==> config.mk <==
export PLATFORM = asap7
export DESIGN_NAME = rx_symbol_packer_flat
export DESIGN_NICKNAME = d
export VERILOG_FILES = /design/src/rtl/rx_gasket_pkg.sv /design/src/rtl/rx_symbol_packer_if.sv /design/src/rtl/rx_word_fifo.sv /design/src/rtl/rx_symbol_packer.sv /design/src/flat_wrapper.sv
export SDC_FILE = /design/constraint.sdc
export NUM_CORES = 1
export LEC_CHECK = 0
export ABC_AREA = 1
export BUFFER_PORTS_ARGS = -buffer_cell BUFx2_ASAP7_75t_R
export CAP_MARGIN = 20
export CORE_ASPECT_RATIO = 0.8
export CORE_MARGIN = 1
export CORE_UTILIZATION = 55
export CORNER = BC
export CTS_BUF_LIST = BUFx16f_ASAP7_75t_R
export CTS_CLUSTER_SIZE = 8
export DETAILED_ROUTE_END_ITERATION = 8
export HOLD_SLACK_MARGIN = 10.0
export PLACE_DENSITY = 0.75
export SETUP_SLACK_MARGIN = 30.0
export SYNTH_ARGS = -nofsm -noshare
export SYNTH_HDL_FRONTEND = slang
export SYNTH_SLANG_ARGS = --single-unit
==> constraint.sdc <==
# times in ps, capacitances in fF
create_clock -name PCLK -period 900 [get_ports PCLK]
set_clock_uncertainty 10 [all_clocks]
set_input_delay 0 -clock PCLK [delete_from_list [all_inputs] [get_ports PCLK]]
set_output_delay 0 -clock PCLK [all_outputs]
set_load 2 [all_outputs]
==> src/rtl/rx_gasket_pkg.sv <==
// Shared types and constants for the PIPE RX symbol packer: width_sel encodings,
// default comma/skip symbols, alignment state and the symbols-per-word decode.
package rx_gasket_pkg;

    localparam logic [1:0] WIDTH_SEL_1SYM = 2'd0;
    localparam logic [1:0] WIDTH_SEL_2SYM = 2'd1;
    localparam logic [1:0] WIDTH_SEL_MAX  = 2'd2;

    localparam logic [7:0] COM_SYM_DEFAULT = 8'hBC;  // K28.5
    localparam logic [7:0] SKP_SYM_DEFAULT = 8'h1C;  // K28.0

    typedef enum logic {
        UNALIGNED = 1'b0,
        ALIGNED   = 1'b1
    } align_state_e;

    function automatic int syms_per_word(input logic [1:0] width_sel, input int max_syms);
        int n;
        case (width_sel)
            WIDTH_SEL_1SYM: n = 1;
            WIDTH_SEL_2SYM: n = 2;
            WIDTH_SEL_MAX:  n = max_syms;
            default:        n = max_syms;
        endcase
        return n;
    endfunction

endpackage

==> src/rtl/rx_symbol_packer_if.sv <==
// Ready/valid word stream from the symbol packer towards the MAC-side RX logic.
interface rx_symbol_packer_if #(
    parameter int SYM_W    = 8,
    parameter int MAX_SYMS = 4
);
    logic                      out_valid;
    logic                      out_ready;
    logic [MAX_SYMS*SYM_W-1:0] out_data;
    logic [MAX_SYMS-1:0]       out_datak;

    modport master (output out_valid, output out_data, output out_datak, input out_ready);
    modport slave  (input out_valid, input out_data, input out_datak, output out_ready);
endinterface

==> src/rtl/rx_word_fifo.sv <==
// Synchronous word FIFO; a push while full is accepted only when a pop frees a slot
// in the same cycle.
module rx_word_fifo #(
    parameter int WIDTH = 36,
    parameter int DEPTH = 4
) (
    input  logic             PCLK,
    input  logic             Rst,
    input  logic             push,
    input  logic [WIDTH-1:0] push_data,
    input  logic             pop,
    output logic [WIDTH-1:0] head_data,
    output logic             empty,
    output logic             full
);
    localparam int PTR_W = $clog2(DEPTH);
    localparam int CNT_W = PTR_W + 1;

    logic [WIDTH-1:0] mem_q [DEPTH];
    logic [PTR_W-1:0] wr_ptr_q, wr_ptr_d;
    logic [PTR_W-1:0] rd_ptr_q, rd_ptr_d;
    logic [CNT_W-1:0] count_q, count_d;
    logic             do_push, do_pop;

    assign empty     = (count_q == '0);
    assign full      = (count_q == CNT_W'(DEPTH));
    assign head_data = mem_q[rd_ptr_q];

    // NOTE: every signal gets a default before any branch so no latch is inferred.
    always_comb begin
        do_pop   = pop && !empty;
        do_push  = push && (!full || do_pop);
        wr_ptr_d = wr_ptr_q + PTR_W'(do_push);
        rd_ptr_d = rd_ptr_q + PTR_W'(do_pop);
        count_d  = count_q + CNT_W'(do_push) - CNT_W'(do_pop);
    end

    // NOTE: non-blocking assignments in clocked blocks so every flop samples pre-edge values.
    always_ff @(posedge PCLK) begin
        if (Rst) begin
            wr_ptr_q <= '0;
            rd_ptr_q <= '0;
            count_q  <= '0;
        end else begin
            wr_ptr_q <= wr_ptr_d;
            rd_ptr_q <= rd_ptr_d;
            count_q  <= count_d;
        end
    end

    // NOTE: storage is not reset; the count alone decides which entries are meaningful.
    always_ff @(posedge PCLK) begin
        if (do_push) mem_q[wr_ptr_q] <= push_data;
    end

endmodule

==> src/rtl/rx_symbol_packer.sv <==
// PIPE RX gasket: COM alignment, SKP removal and packing of decoded symbols into
// 1/2/MAX_SYMS-symbol words with a per-slot K mask, buffered by a word FIFO.
module rx_symbol_packer
    import rx_gasket_pkg::*;
#(
    parameter int               SYM_W      = 8,
    parameter int               MAX_SYMS   = 4,
    parameter int               FIFO_DEPTH = 4,
    parameter logic [SYM_W-1:0] COM_SYM    = SYM_W'(COM_SYM_DEFAULT),
    parameter logic [SYM_W-1:0] SKP_SYM    = SYM_W'(SKP_SYM_DEFAULT)
) (
    input  logic                      PCLK,
    input  logic                      Rst,
    input  logic [1:0]                width_sel,
    input  logic                      rx_elec_idle,
    input  logic                      sym_valid,
    input  logic [SYM_W-1:0]          sym_data,
    input  logic                      sym_datak,
    rx_symbol_packer_if.master        out_if,
    output logic                      aligned,
    output logic                      align_err,
    output logic                      overflow
);
    localparam int SLOT_W = $clog2(MAX_SYMS + 1);
    localparam int IDX_W  = $clog2(MAX_SYMS);
    localparam int WORD_W = MAX_SYMS * (SYM_W + 1);

    align_state_e                  state_q, state_d;
    logic [SLOT_W-1:0]             slot_q, slot_d;
    logic [1:0]                    width_q, width_d;
    logic [MAX_SYMS-1:0][SYM_W-1:0] data_q, data_d;
    logic [MAX_SYMS-1:0]           datak_q, datak_d;
    logic                          align_err_q, align_err_d;
    logic                          overflow_q, overflow_d;

    logic              is_com, is_skp, accept, restart;
    logic [1:0]        eff_width;
    logic [SLOT_W-1:0] words_n, wr_slot;
    logic              push;
    logic [WORD_W-1:0] push_word, head_word;
    logic              fifo_empty, fifo_full, fifo_pop;

    assign fifo_pop = !fifo_empty && out_if.out_ready;

    always_comb begin
        state_d     = state_q;
        slot_d      = slot_q;
        width_d     = width_q;
        data_d      = data_q;
        datak_d     = datak_q;
        align_err_d = 1'b0;
        push        = 1'b0;
        push_word   = '0;
        wr_slot     = '0;

        is_com  = sym_valid && sym_datak && (sym_data == COM_SYM);
        is_skp  = sym_valid && sym_datak && (sym_data == SKP_SYM);
        restart = (state_q == ALIGNED) && is_com && (slot_q != '0);
        accept  = (state_q == UNALIGNED) ? is_com : (sym_valid && !is_skp);

        // Width is only sampled at a word boundary; a restarted word keeps the held width.
        eff_width = (slot_q == '0) ? width_sel : width_q;
        words_n   = SLOT_W'(syms_per_word(eff_width, MAX_SYMS));
        if (slot_q == '0) width_d = width_sel;

        if (rx_elec_idle) begin
            state_d = UNALIGNED;
            slot_d  = '0;
        end else if (accept) begin
            state_d     = ALIGNED;
            align_err_d = restart;
            wr_slot     = (state_q == UNALIGNED || restart) ? '0 : slot_q;
            if (wr_slot == '0) begin
                data_d  = '0;
                datak_d = '0;
            end
            data_d[wr_slot[IDX_W-1:0]]  = sym_data;
            datak_d[wr_slot[IDX_W-1:0]] = sym_datak;
            slot_d = wr_slot + SLOT_W'(1);
            if (slot_d == words_n) begin
                push      = 1'b1;
                push_word = {datak_d, data_d};
                slot_d    = '0;
            end
        end

        overflow_d = overflow_q || (push && fifo_full && !fifo_pop);
    end

    always_ff @(posedge PCLK) begin
        if (Rst) begin
            state_q     <= UNALIGNED;
            slot_q      <= '0;
            width_q     <= width_sel;
            data_q      <= '0;
            datak_q     <= '0;
            align_err_q <= 1'b0;
            overflow_q  <= 1'b0;
        end else begin
            state_q     <= state_d;
            slot_q      <= slot_d;
            width_q     <= width_d;
            data_q      <= data_d;
            datak_q     <= datak_d;
            align_err_q <= align_err_d;
            overflow_q  <= overflow_d;
        end
    end

    rx_word_fifo #(
        .WIDTH (WORD_W),
        .DEPTH (FIFO_DEPTH)
    ) u_fifo (
        .PCLK      (PCLK),
        .Rst       (Rst),
        .push      (push),
        .push_data (push_word),
        .pop       (fifo_pop),
        .head_data (head_word),
        .empty     (fifo_empty),
        .full      (fifo_full)
    );

    assign out_if.out_valid = !fifo_empty;
    assign {out_if.out_datak, out_if.out_data} = fifo_empty ? '0 : head_word;

    assign aligned   = (state_q == ALIGNED);
    assign align_err = align_err_q;
    assign overflow  = overflow_q;

endmodule
==> src/flat_wrapper.sv <==
// flat-port wrapper written by rule: the top's interface ports become plain ports
module rx_symbol_packer_flat import rx_gasket_pkg::*;
#(
    parameter int               SYM_W      = 8,
    parameter int               MAX_SYMS   = 4,
    parameter int               FIFO_DEPTH = 4,
    parameter logic [SYM_W-1:0] COM_SYM    = SYM_W'(COM_SYM_DEFAULT),
    parameter logic [SYM_W-1:0] SKP_SYM    = SYM_W'(SKP_SYM_DEFAULT)
)
  (PCLK, Rst, width_sel, rx_elec_idle, sym_valid, sym_data, sym_datak, aligned, align_err, overflow, out_if_out_valid, out_if_out_data, out_if_out_datak, out_if_out_ready);
  rx_symbol_packer_if #(.SYM_W(SYM_W), .MAX_SYMS(MAX_SYMS)) out_if_i ();
  input  logic PCLK;
  input  logic Rst;
  input  logic [1:0] width_sel;
  input  logic rx_elec_idle;
  input  logic sym_valid;
  input  logic [SYM_W-1:0] sym_data;
  input  logic sym_datak;
  output logic aligned;
  output logic align_err;
  output logic overflow;
  output wire logic [$bits(out_if_i.out_valid)-1:0] out_if_out_valid;
  output wire logic [$bits(out_if_i.out_data)-1:0] out_if_out_data;
  output wire logic [$bits(out_if_i.out_datak)-1:0] out_if_out_datak;
  input wire logic [$bits(out_if_i.out_ready)-1:0] out_if_out_ready;
  assign out_if_out_valid = out_if_i.out_valid;
  assign out_if_out_data = out_if_i.out_data;
  assign out_if_out_datak = out_if_i.out_datak;
  assign out_if_i.out_ready = out_if_out_ready;
  rx_symbol_packer #(.SYM_W(SYM_W), .MAX_SYMS(MAX_SYMS), .FIFO_DEPTH(FIFO_DEPTH), .COM_SYM(COM_SYM), .SKP_SYM(SKP_SYM)) u_core (.PCLK(PCLK), .Rst(Rst), .width_sel(width_sel), .rx_elec_idle(rx_elec_idle), .sym_valid(sym_valid), .sym_data(sym_data), .sym_datak(sym_datak), .out_if(out_if_i), .aligned(aligned), .align_err(align_err), .overflow(overflow));
endmodule
==> results of run 1 <==
==> through the flow <==
step	power [mW]	cell area, um^2	util	hold WS (ps)	cells
after global placement	0.545	152	0.564	10.9	1319
final	0.891	164	0.609	13.3	1415
after CTS	0.893	164	0.608	10.2	1414
after floorplan	0.504	152	-	3.02	1242
after detailed placement	0.546	152	0.564	10.4	1319
after global routing	0.911	164	0.609	10.3	1415
==> worst max-delay path: cells and delay by family, from the launching register on <==
| family | cells | cell delay [ps] |
|---|---|---|
| compound gates | 2 | 32 |
| flops | 1 | 41 |
| buf+inv | 3 | 119 |
| simple gates | 5 | 332 |
==> layer usage <==
layer  vias up  wire [um]  track usage
M7           -          0            0
M4          46        331       0.0238
M1        4192          -            -
M3         664       1490        0.217
M5           0         42       0.0186
M2        5873       1230        0.276
M6           0          0            0
==> cell families after synthesis <==
| kind of cell | count (synthesis) |
|---|---|
| compound gates | 599 |
| xor+xnor | 3 |
| fa+ha+maj | 1 |
| buf+inv | 300 |
| flops | 195 |
| simple gates | 144 |
==> final cells by class <==
type | count | area (um^2)
well taps | 108 | 3.15
repair buffers | 124 | 9.30
clock buffers | 20 | 6.42
flip-flops and latches | 195 | 56.9
fillers | 1386 | 106
multi-input cells | 747 | 78.5
clock inverters | 12 | 0.904
inverters | 209 | 9.24
==> flip-flops by register name (all words and copies together), names as in the netlist, 2 cells and up <==
signal,flops
u_core.data_q,32
u_core.datak_q,4
u_core.slot_q,3
u_core.u_fifo.count_q,3
u_core.u_fifo.mem_q,144
u_core.u_fifo.rd_ptr_q,2
u_core.u_fifo.wr_ptr_q,2
u_core.width_q,2
==> synth_stat cells, types with 10 or more instances <==
library cell and number:
DFFHQNx1 195, BUFx3 10, NOR2x1 28, OA211x2 11
AO21x1 178, NAND2x1 59, AOI21x1 45, AND3x1 31
INVx1 206, OAI21x1 296, OA21x2 68, BUFx2 72
==> repair_timing <==
action | CTS | global route
setup buffers | 0 | 0
hold buffers | 63 | 0
resized for setup | 0 | 0
hold endpoints to repair | 193 | 0
==> power breakdown <==
part | switching, mW | leakage (nW) | internal, mW
clock | 0.142 | 7.14 | 0.209
sequential | 0.00449 | 32.2 | 0.334
combinational | 0.119 | 67.8 | 0.0833
total | 0.266 | 107 | 0.626
==> how the worst min path moves through the flow <==
stage | start | endpoint | slack, ps
6_report | sym_data[2] | u_core.data_q[26] | 13
5_1_grt | sym_data[2] | u_core.data_q[26] | 10
4_1_cts | sym_data[2] | u_core.data_q[26] | 10
3_5_place_dp | Rst | u_core.u_fifo.count_q[0] | 10
3_3_place_gp | Rst | u_core.u_fifo.count_q[0] | 11
2_1_floorplan | rx_elec_idle | u_core.align_err | 3
==> metrics.md, run 1 <==
| Metric | Value |
|---|---|
| Largest net degree at the start of global routing | `75` |
| Post-Syn Area | `152 um^2` |
| Area leader, netlist | `DFFHQNx1` |
| Final GP Congestion | `0.555` |
| Slew HR | `0.251` |
| Compound-gate portion of the synthesized area | `0.420` |
| Power Density | `5420 mW/mm^2` |
| Clock net sink count | `195` |
| DRT iter0 DRCs | `196` |
| IO Count | `56` |
| Critical-path cell list | `INVx1, NOR2x1, AOI21x1, AND2x2, INVx2, NOR3x2, NAND3x2, INVx2, NAND2x2, OAI21x1` |
| TritonCTS clock tree | `done` |
| R2R Path End | `u_core.u_fifo.mem_q[1][24]` |
| Slew of the pin with the lowest slew margin | `240 ps` |
| Xor/xnor share of the synthesized area | `0.00327` |
| YS warnings | `1` |
| Fin. max-slew vios | `0` |
| Share of the yosys chip area belonging to registers | `0.375` |
| Die ar. | `347 um^2` |
| Worst Hold Class | `in2reg` |
| DRC | `0` |
| Hold Path Stages | `5` |
| Die Wd | `20.6 um` |
| Max-cap viol count | `0` |
| DRT antenna net count | `0` |
| Vias in the first global route | `9,577` |
| Netlist cell types | `30` |
| Tcrit/Tclk final | `0.652` |
| Core Region | `270 um^2` |
| Mapped Avg Cell Area | `0.122 um^2` |
| Tmin final | `586 ps` |
| Root Driver | `BUFx16f` |
| DRT Wirelength | `3100 um` |
| RSZ-0062 raised after global routing | `no` |
| Crit-path most repeated cell | `INVx2` |
| Worst-skew pair later-pin latency | `48 ps` |
| DR pass1 iterations | `4` |
| Worst Path Arrival | `615 ps` |
| CP Launch Type | `register` |
| CP max stage delay | `98 ps` |
| Die H | `16.9 um` |
| Final setup fails | `0` |
| Mapped Nets | `1,259` |
| Max Buffers Root-to-Sink | `2` |
| Worst setup path endpoint | `u_core.u_fifo.mem_q[1][24]` |
| #FFs+latches synth | `195` |
| Commonest non-fill, non-tap cell in the layout | `OAI21x1` |
| Post-DR vias/cell | `7.61` |
| First-pass GRT wire length | `4900 um` |
| Final hold viol count | `0` |
| Share of cells above drive strength 1 | `0.197` |
| Post-synth top area share | `0.375` |
| CP startpoint | `u_core.aligned` |
| Setup TNS | `0 ps` |
| DR vias | `10,800` |
| Adder-cell share of the synthesized area | `0.00135` |
| P&R area growth vs syn | `8.39%` |
| Reg2Reg Launch Point | `u_core.aligned` |
| Outcome | `complete, no violations` |
| Worst Setup End Kind | `register` |
| Crit path kind | `reg2reg` |
| Fin worst setup slack | `314 ps` |
| Ys flop type | `DFFHQNx1` |
| CP max-delay cell | `NAND3x2` |
| Count of input and output buffers | `55` |
| Leakage | `107 nW` |
| Site row count | `54` |
| Clock transition at path regs | `11 ps` |
| Post-DP HPWL | `1900 um` |
| Setup WS pre-CTS | `315 ps` |
| Synth area leaders | `DFFHQNx1, OAI21x1, AO21x1, INVx1, OA21x2` |
| Share of flip-flops with an asynchronous set or reset | `0` |
| Post-synthesis instance total | `1,242` |
| Ant. Diodes | `0` |
| Crit-path max FO | `47` |
| Critical Path RT | `928 ps` |
| Area share of and/or/nand/nor cells after synthesis | `0.0918` |
| FF-to-FF path depth | `10` |
| Nets | `1,311` |
| Num CTS Buffers | `17` |
| Most frequent cells in the layout | `OAI21x1, INVx1, DFFHQNx1` |
| GR Overflow Total | `0` |
| Largest family of logic cells by synthesized area | `compound AO/OA/AOI/OAI gates` |
| Worst IR Drop VDD | `2.70 mV` |
| Max Freq | `1.71 GHz` |
| Worst R2R Setup Slack | `314 ps` |
| Routed length per placed instance | `2.19 um` |
| Initial Utilization | `0.562` |
| Global-route total usage across every layer | `0.110` |
| H-tree depth | `4` |
Power figures use the tool's default switching activity.
==> run 2: changes to the inputs <==
==> constraint.sdc (replaced) <==
# times in ps, capacitances in fF
create_clock -name PCLK -period 553 [get_ports PCLK]
set_clock_uncertainty 10 [all_clocks]
set_input_delay 0 -clock PCLK [delete_from_list [all_inputs] [get_ports PCLK]]
set_output_delay 0 -clock PCLK [all_outputs]
set_load 2 [all_outputs]
==> run 2 against run 1 <==
Combinational power is 64% higher. Largest cell class unchanged. Sequential share of layout area is 0.076 points lower. Setup slack worse by 180 ps. Core utilization is 0.13 points higher. Critical path depth is 1 higher. Final area is 0.22% higher. Routed wire length is 2.4% higher.
==> metrics.md, run 2 (synthesis gave the netlist of run 1 again) <==
| Metric | Value |
|---|---|
| Slew HR | `0.241` |
| Fin worst setup slack | `138 ps` |
| DRT antenna net count | `0` |
| Root Driver | `BUFx16f` |
| Global-route total usage across every layer | `0.112` |
| Fin. max-slew vios | `0` |
| FF-to-FF path depth | `11` |
| Clock net sink count | `195` |
| Post-DR vias/cell | `7.70` |
| Post-DP HPWL | `1830 um` |
| Final GP Congestion | `0.562` |
| Placed cell area | `153 um^2` |
| Setup TNS | `0 ps` |
| Final setup fails | `0` |
| Hold endpoint | `u_core.slot_q[2]` |
| Power Density | `8720 mW/mm^2` |
| Die Wd | `20.6 um` |
| Largest net degree at the start of global routing | `75` |
| Worst IR Drop VDD | `4.35 mV` |
| Max Freq | `2.41 GHz` |
| Crit-path max FO | `37` |
| Fin cells | `1,418` |
| Share of cells above drive strength 1 | `0.201` |
| Reg2Reg Launch Point | `u_core.slot_q[2]` |
| Setup WS pre-CTS | `146 ps` |
| Ant. Diodes | `0` |
| Outcome | `complete, no violations` |
| H-tree depth | `4` |
| Critical Path RT | `581 ps` |
| DRT iter0 DRCs | `243` |
| Slew of the pin with the lowest slew margin | `243 ps` |
| Post-CTS Setup Bufs | `0` |
| Commonest non-fill, non-tap cell in the layout | `OAI21x1` |
| Most flops, register | `u_core.u_fifo.mem_q` |
| First-pass GRT wire length | `4990 um` |
| Count of input and output buffers | `55` |
| FILL cells | `1,389` |
| Num CTS Buffers | `17` |
| Final hold viol count | `0` |
| Tcrit/Tclk final | `0.751` |
| HP Start | `rx_elec_idle` |
| DR vias | `10,900` |
| Max-cap viol count | `0` |
| Core Region | `270 um^2` |
| GR Overflow Total | `0` |
| Max reg flops | `144` |
| Die H | `16.9 um` |
| P&R area growth vs syn | `8.63%` |
| Worst Hold Class | `in2reg` |
| Inst Count DP | `1,325` |
| Leakage | `108 nW` |
| IO Count | `56` |
| Crit path kind | `reg2reg` |
| Max Buffers Root-to-Sink | `2` |
| Worst-skew pair later-pin latency | `47 ps` |
| Hold_ws | `14.1 ps` |
| Most frequent cells in the layout | `OAI21x1, INVx1, DFFHQNx1` |
| Clock transition at path regs | `10 ps` |
| R2R Path End | `u_core.u_fifo.mem_q[1][27]` |
| CP max stage delay | `75 ps` |
| TritonCTS clock tree | `done` |
| RSZ-0062 raised after global routing | `no` |
| DRC | `0` |
| Critical-path cell list | `AND3x1, INVx1, AOI21x1, NAND3x1, XNOR2x1, NOR2x2, NOR3x2, NAND3x2, INVx2, NAND2x2, OAI21x1` |
| CP max-delay cell | `NAND2x2` |
| CP Launch Type | `register` |
| Site row count | `54` |
| Design area | `165 um^2` |
| DRT Wirelength | `3170 um` |
| Worst Path Arrival | `443 ps` |
| Vias in the first global route | `9,730` |
| Initial Utilization | `0.562` |
| Die ar. | `347 um^2` |
| DR pass1 iterations | `4` |
| Tmin final | `415 ps` |
| Worst Setup End Kind | `register` |
| Wl on M2 | `1240 um` |
| Hold Path Stages | `6` |
| Largest regs | `u_core.u_fifo.mem_q x144, u_core.data_q x32, u_core.datak_q x4` |
| DR WL M4 | `336 um` |
| Nets | `1,315` |
| Routed length per placed instance | `2.24 um` |
| M3 wire length | `1550 um` |
| Worst R2R Setup Slack | `138 ps` |
[run 2: worst max-delay path by stage]
stage,startpoint,to,slack (ps),cells after the start
floorplan,u_core.slot_q[2],u_core.u_fifo.count_q[2],237,14
global placement,u_core.slot_q[2],u_core.u_fifo.mem_q[1][17],150,11
detailed placement,u_core.slot_q[2],u_core.u_fifo.mem_q[1][17],146,11
CTS,u_core.slot_q[2],u_core.u_fifo.mem_q[1][18],147,11
global route,u_core.slot_q[2],u_core.u_fifo.mem_q[1][17],125,11
finish,u_core.slot_q[2],u_core.u_fifo.mem_q[1][27],138,11
[run 2: timing repair]
item	4_1_cts	5_1_grt
hold buffers	61	0
gates resized for setup	0	0
endpoints found under the hold margin	193	0
[run 2: report_power, final]
group / internal (mW) / total, mW / switching, mW
combinational: 0.135 / 0.331 / 0.196
clock: 0.335 / 0.554 / 0.219
sequential: 0.543 / 0.552 / 0.00911
total: 1.01 / 1.44 / 0.424
[run 2: final cells by class]
class	count	area, um^2	area share
Tap cell	108	3.15	0.0191
Clock inverter	11	0.656	0.00398
Clock buffer	20	6.42	0.0389
Multi-Input combinational cell	747	78.5	0.476
Sequential cell	195	56.9	0.345
Inverter	209	9.24	0.0561
Timing Repair Buffer	128	9.91	0.0602
[run 2: critical path: cells and delay by family, from the launching register on]
family	cells	cell delay, ps
compound gates	2	39
xor+xnor	1	29
flops	1	53
simple gates	6	221
buf+inv	2	35
[run 2: through the flow]
stage               power, mW   util
floorplan               0.820      -
global placement        0.891  0.567
detailed placement      0.891  0.567
CTS                      1.44  0.609
global route             1.47  0.610
finish                   1.44  0.610
[run 2: layer usage]
metal,track usage,part of all wire,vias up
M3,0.228,0.49,637
M5,0.0169,0.015,2
M4,0.0277,0.11,54
M7,0,0,-
M2,0.270,0.39,6024
M6,0,0.00032,0
M1,-,-,4201
==> run 3: changes to the inputs <==
--- a/config.mk
+++ b/config.mk
@@ -16,7 +16,7 @@
 export CTS_CLUSTER_SIZE = 8
 export DETAILED_ROUTE_END_ITERATION = 8
 export HOLD_SLACK_MARGIN = 10.0
-export PLACE_DENSITY = 0.75
+export PLACE_DENSITY = 0.78
 export SETUP_SLACK_MARGIN = 30.0
 export SYNTH_ARGS = -nofsm -noshare
 export SYNTH_HDL_FRONTEND = slang
==> constraint.sdc (replaced) <==
# times in ps, capacitances in fF
create_clock -name PCLK -period 343 [get_ports PCLK]
set_clock_uncertainty 10 [all_clocks]
set_input_delay 0 -clock PCLK [delete_from_list [all_inputs] [get_ports PCLK]]
set_output_delay 0 -clock PCLK [all_outputs]
set_load 2 [all_outputs]
==> run 3 against run 2 <==
Die area did not move. Core utilization rose by 1.7 points. Register-to-register slack got worse by 100 ps. Non-clock buffer count rose by 31. Largest cell class unchanged.
==> metrics.md, run 3 (synthesis gave the netlist of run 1 again) <==
| Metric | Value |
|---|---|
| RSZ-0062 raised after global routing | `yes` |
| Leakage | `117 nW` |
| Final setup fails | `0` |
| Most flops, register | `u_core.u_fifo.mem_q` |
| Share of cells above drive strength 1 | `0.221` |
| NetSw | `0.701 mW` |
| Max-cap viol count | `0` |
| Hold_ws | `12.3 ps` |
| Ant. Diodes | `0` |
| First-pass GRT wire length | `5120 um` |
| Worst Path Arrival | `340 ps` |
| Tmin final | `309 ps` |
| Final GP Congestion | `0.553` |
| Most frequent cells in the layout | `OAI21x1, INVx1, DFFHQNx1` |
| DR pass1 iterations | `4` |
| Num CTS Buffers | `17` |
| Slew HR | `0.398` |
| Combinational Power Share | `0.232` |
| Max Buffers Root-to-Sink | `2` |
| Setup TNS | `0 ps` |
| DRT iter0 DRCs | `214` |
| Uppermost layer routed | `M5` |
| P&R area growth vs syn | `11.7%` |
| Max reg flops | `144` |
| Inst Count DP | `1,344` |
| Final core occ | `0.627` |
| Nets | `1,346` |
| Total power | `2.32 mW` |
| H-tree depth | `4` |
| DRT Wirelength | `3270 um` |
| CP max stage delay | `46 ps` |
| Critical-path cell list | `AND3x4, INVx2, AOI21x1, NAND2x1, NAND2x1, AOI21x1, NOR2x2, NOR3x2, NAND3x2, INVx3, NAND2x2, BUFx6f, OAI21x1` |
| Post-DP HPWL | `1930 um` |
| Largest regs | `u_core.u_fifo.mem_q x144, u_core.data_q x32, u_core.datak_q x4` |
| IO Count | `56` |
| Pint | `1.61 mW` |
| Fin. max-slew vios | `0` |
| Die H | `16.9 um` |
| Outcome | `complete, no violations` |
| Power Density | `13,700 mW/mm^2` |
| Worst-skew pair later-pin latency | `48 ps` |
| Commonest non-fill, non-tap cell in the layout | `OAI21x1` |
| Clock transition at path regs | `13 ps` |
| DR vias | `11,100` |
| Post-DR vias/cell | `7.69` |
| Global-route total usage across every layer | `0.115` |
| Design area | `169 um^2` |
| Final hold viol count | `0` |
| Die Wd | `20.6 um` |
| Tcrit/Tclk final | `0.902` |
| Sequential share of power | `0.382` |
| Max Freq | `3.23 GHz` |
| Placed cell area | `156 um^2` |
| Crit-path max FO | `25` |
| Worst IR Drop VDD | `7.31 mV` |
| Root Driver | `BUFx16f` |
| Bufs and invs on worst path | `3` |
| DRC | `0` |
| Site row count | `54` |
| GR Overflow Total | `0` |
| Crit path kind | `reg2reg` |
| CP delay by family, top | `simple AND/OR/NAND/NOR gates` |
| FILL cells | `1,367` |
| DRT antenna net count | `0` |
| TritonCTS clock tree | `done` |
| Clock net sink count | `195` |
| Count of input and output buffers | `55` |
| Core Region | `270 um^2` |
| Fin cells | `1,450` |
| CP Launch Type | `register` |
| M3 wire length | `1630 um` |
| Worst Hold Class | `in2reg` |
| Critical Path RT | `374 ps` |
| Largest net degree at the start of global routing | `75` |
| Fin worst setup slack | `33.8 ps` |
| Worst Setup End Kind | `register` |
| Vias in the first global route | `10,000` |
| Slew of the pin with the lowest slew margin | `193 ps` |
| Switching part of the total | `0.303` |
| Initial Utilization | `0.562` |
| Clock power frac | `0.386` |
| Wl on M2 | `1210 um` |
| Routed length per placed instance | `2.25 um` |
| Setup WS pre-CTS | `14.7 ps` |
| CP max-delay cell | `DFFHQNx1` |
| Die ar. | `347 um^2` |
| DR WL M4 | `390 um` |
-- run 3: cell type report --
cell class	count	area (um^2)	share of cell area
inverters	209	9.26	0.0546
repair buffers	159	14.2	0.0836
clock inverters	13	1.18	0.00697
clock buffers	19	6.09	0.0360
well taps	108	3.15	0.0186
multi-input cells	747	78.7	0.464
flip-flops and latches	195	56.9	0.336
-- run 3: path summary, 6_finish.rpt --
path,cells past startpoint,end,slack (ps),startpoint
worst max-delay path,13,u_core.u_fifo.mem_q[0][28],34,u_core.slot_q[0]
worst min-delay path,5,u_core.data_q[28],12,sym_data[4]
worst max register to register,13,u_core.u_fifo.mem_q[0][28],34,u_core.slot_q[0]
worst min register to register,3,u_core.u_fifo.mem_q[1][11],32,u_core.u_fifo.mem_q[1][11]
-- run 3: worst min-delay path, stage by stage --
cell and delay [ps]:
BUFx2 10, BUFx2 14, BUFx2 18, AO21x1 21, OA21x2 18
-- run 3: metal layers --
metal,track usage,up-vias
M3,0.235,744
M4,0.0241,44
M6,0,0
M5,0.0166,0
M2,0.280,6096
M1,-,4262
M7,0,-
-- run 3: power by group through the flow --
stage	sequential, mW	clock [mW]	combinational (mW)
6_report	0.885	0.894	0.537
5_1_grt	0.884	0.920	0.562
4_1_cts	0.886	0.895	0.538
3_5_place_dp	0.911	0	0.522
3_3_place_gp	0.911	0	0.521
2_1_floorplan	0.909	0	0.414
-- run 3: timing repair --
| action | CTS | global route |
|---|---|---|
| hold endpoints to repair | 195 | 0 |
| endpoints found under the setup margin | 137 | 146 |
| pin swaps | 5 | 4 |
| cloned | 2 | 0 |
| setup buffers | 7 | 5 |
| resized for setup | 6 | 1 |
| hold buffers | 60 | 0 |
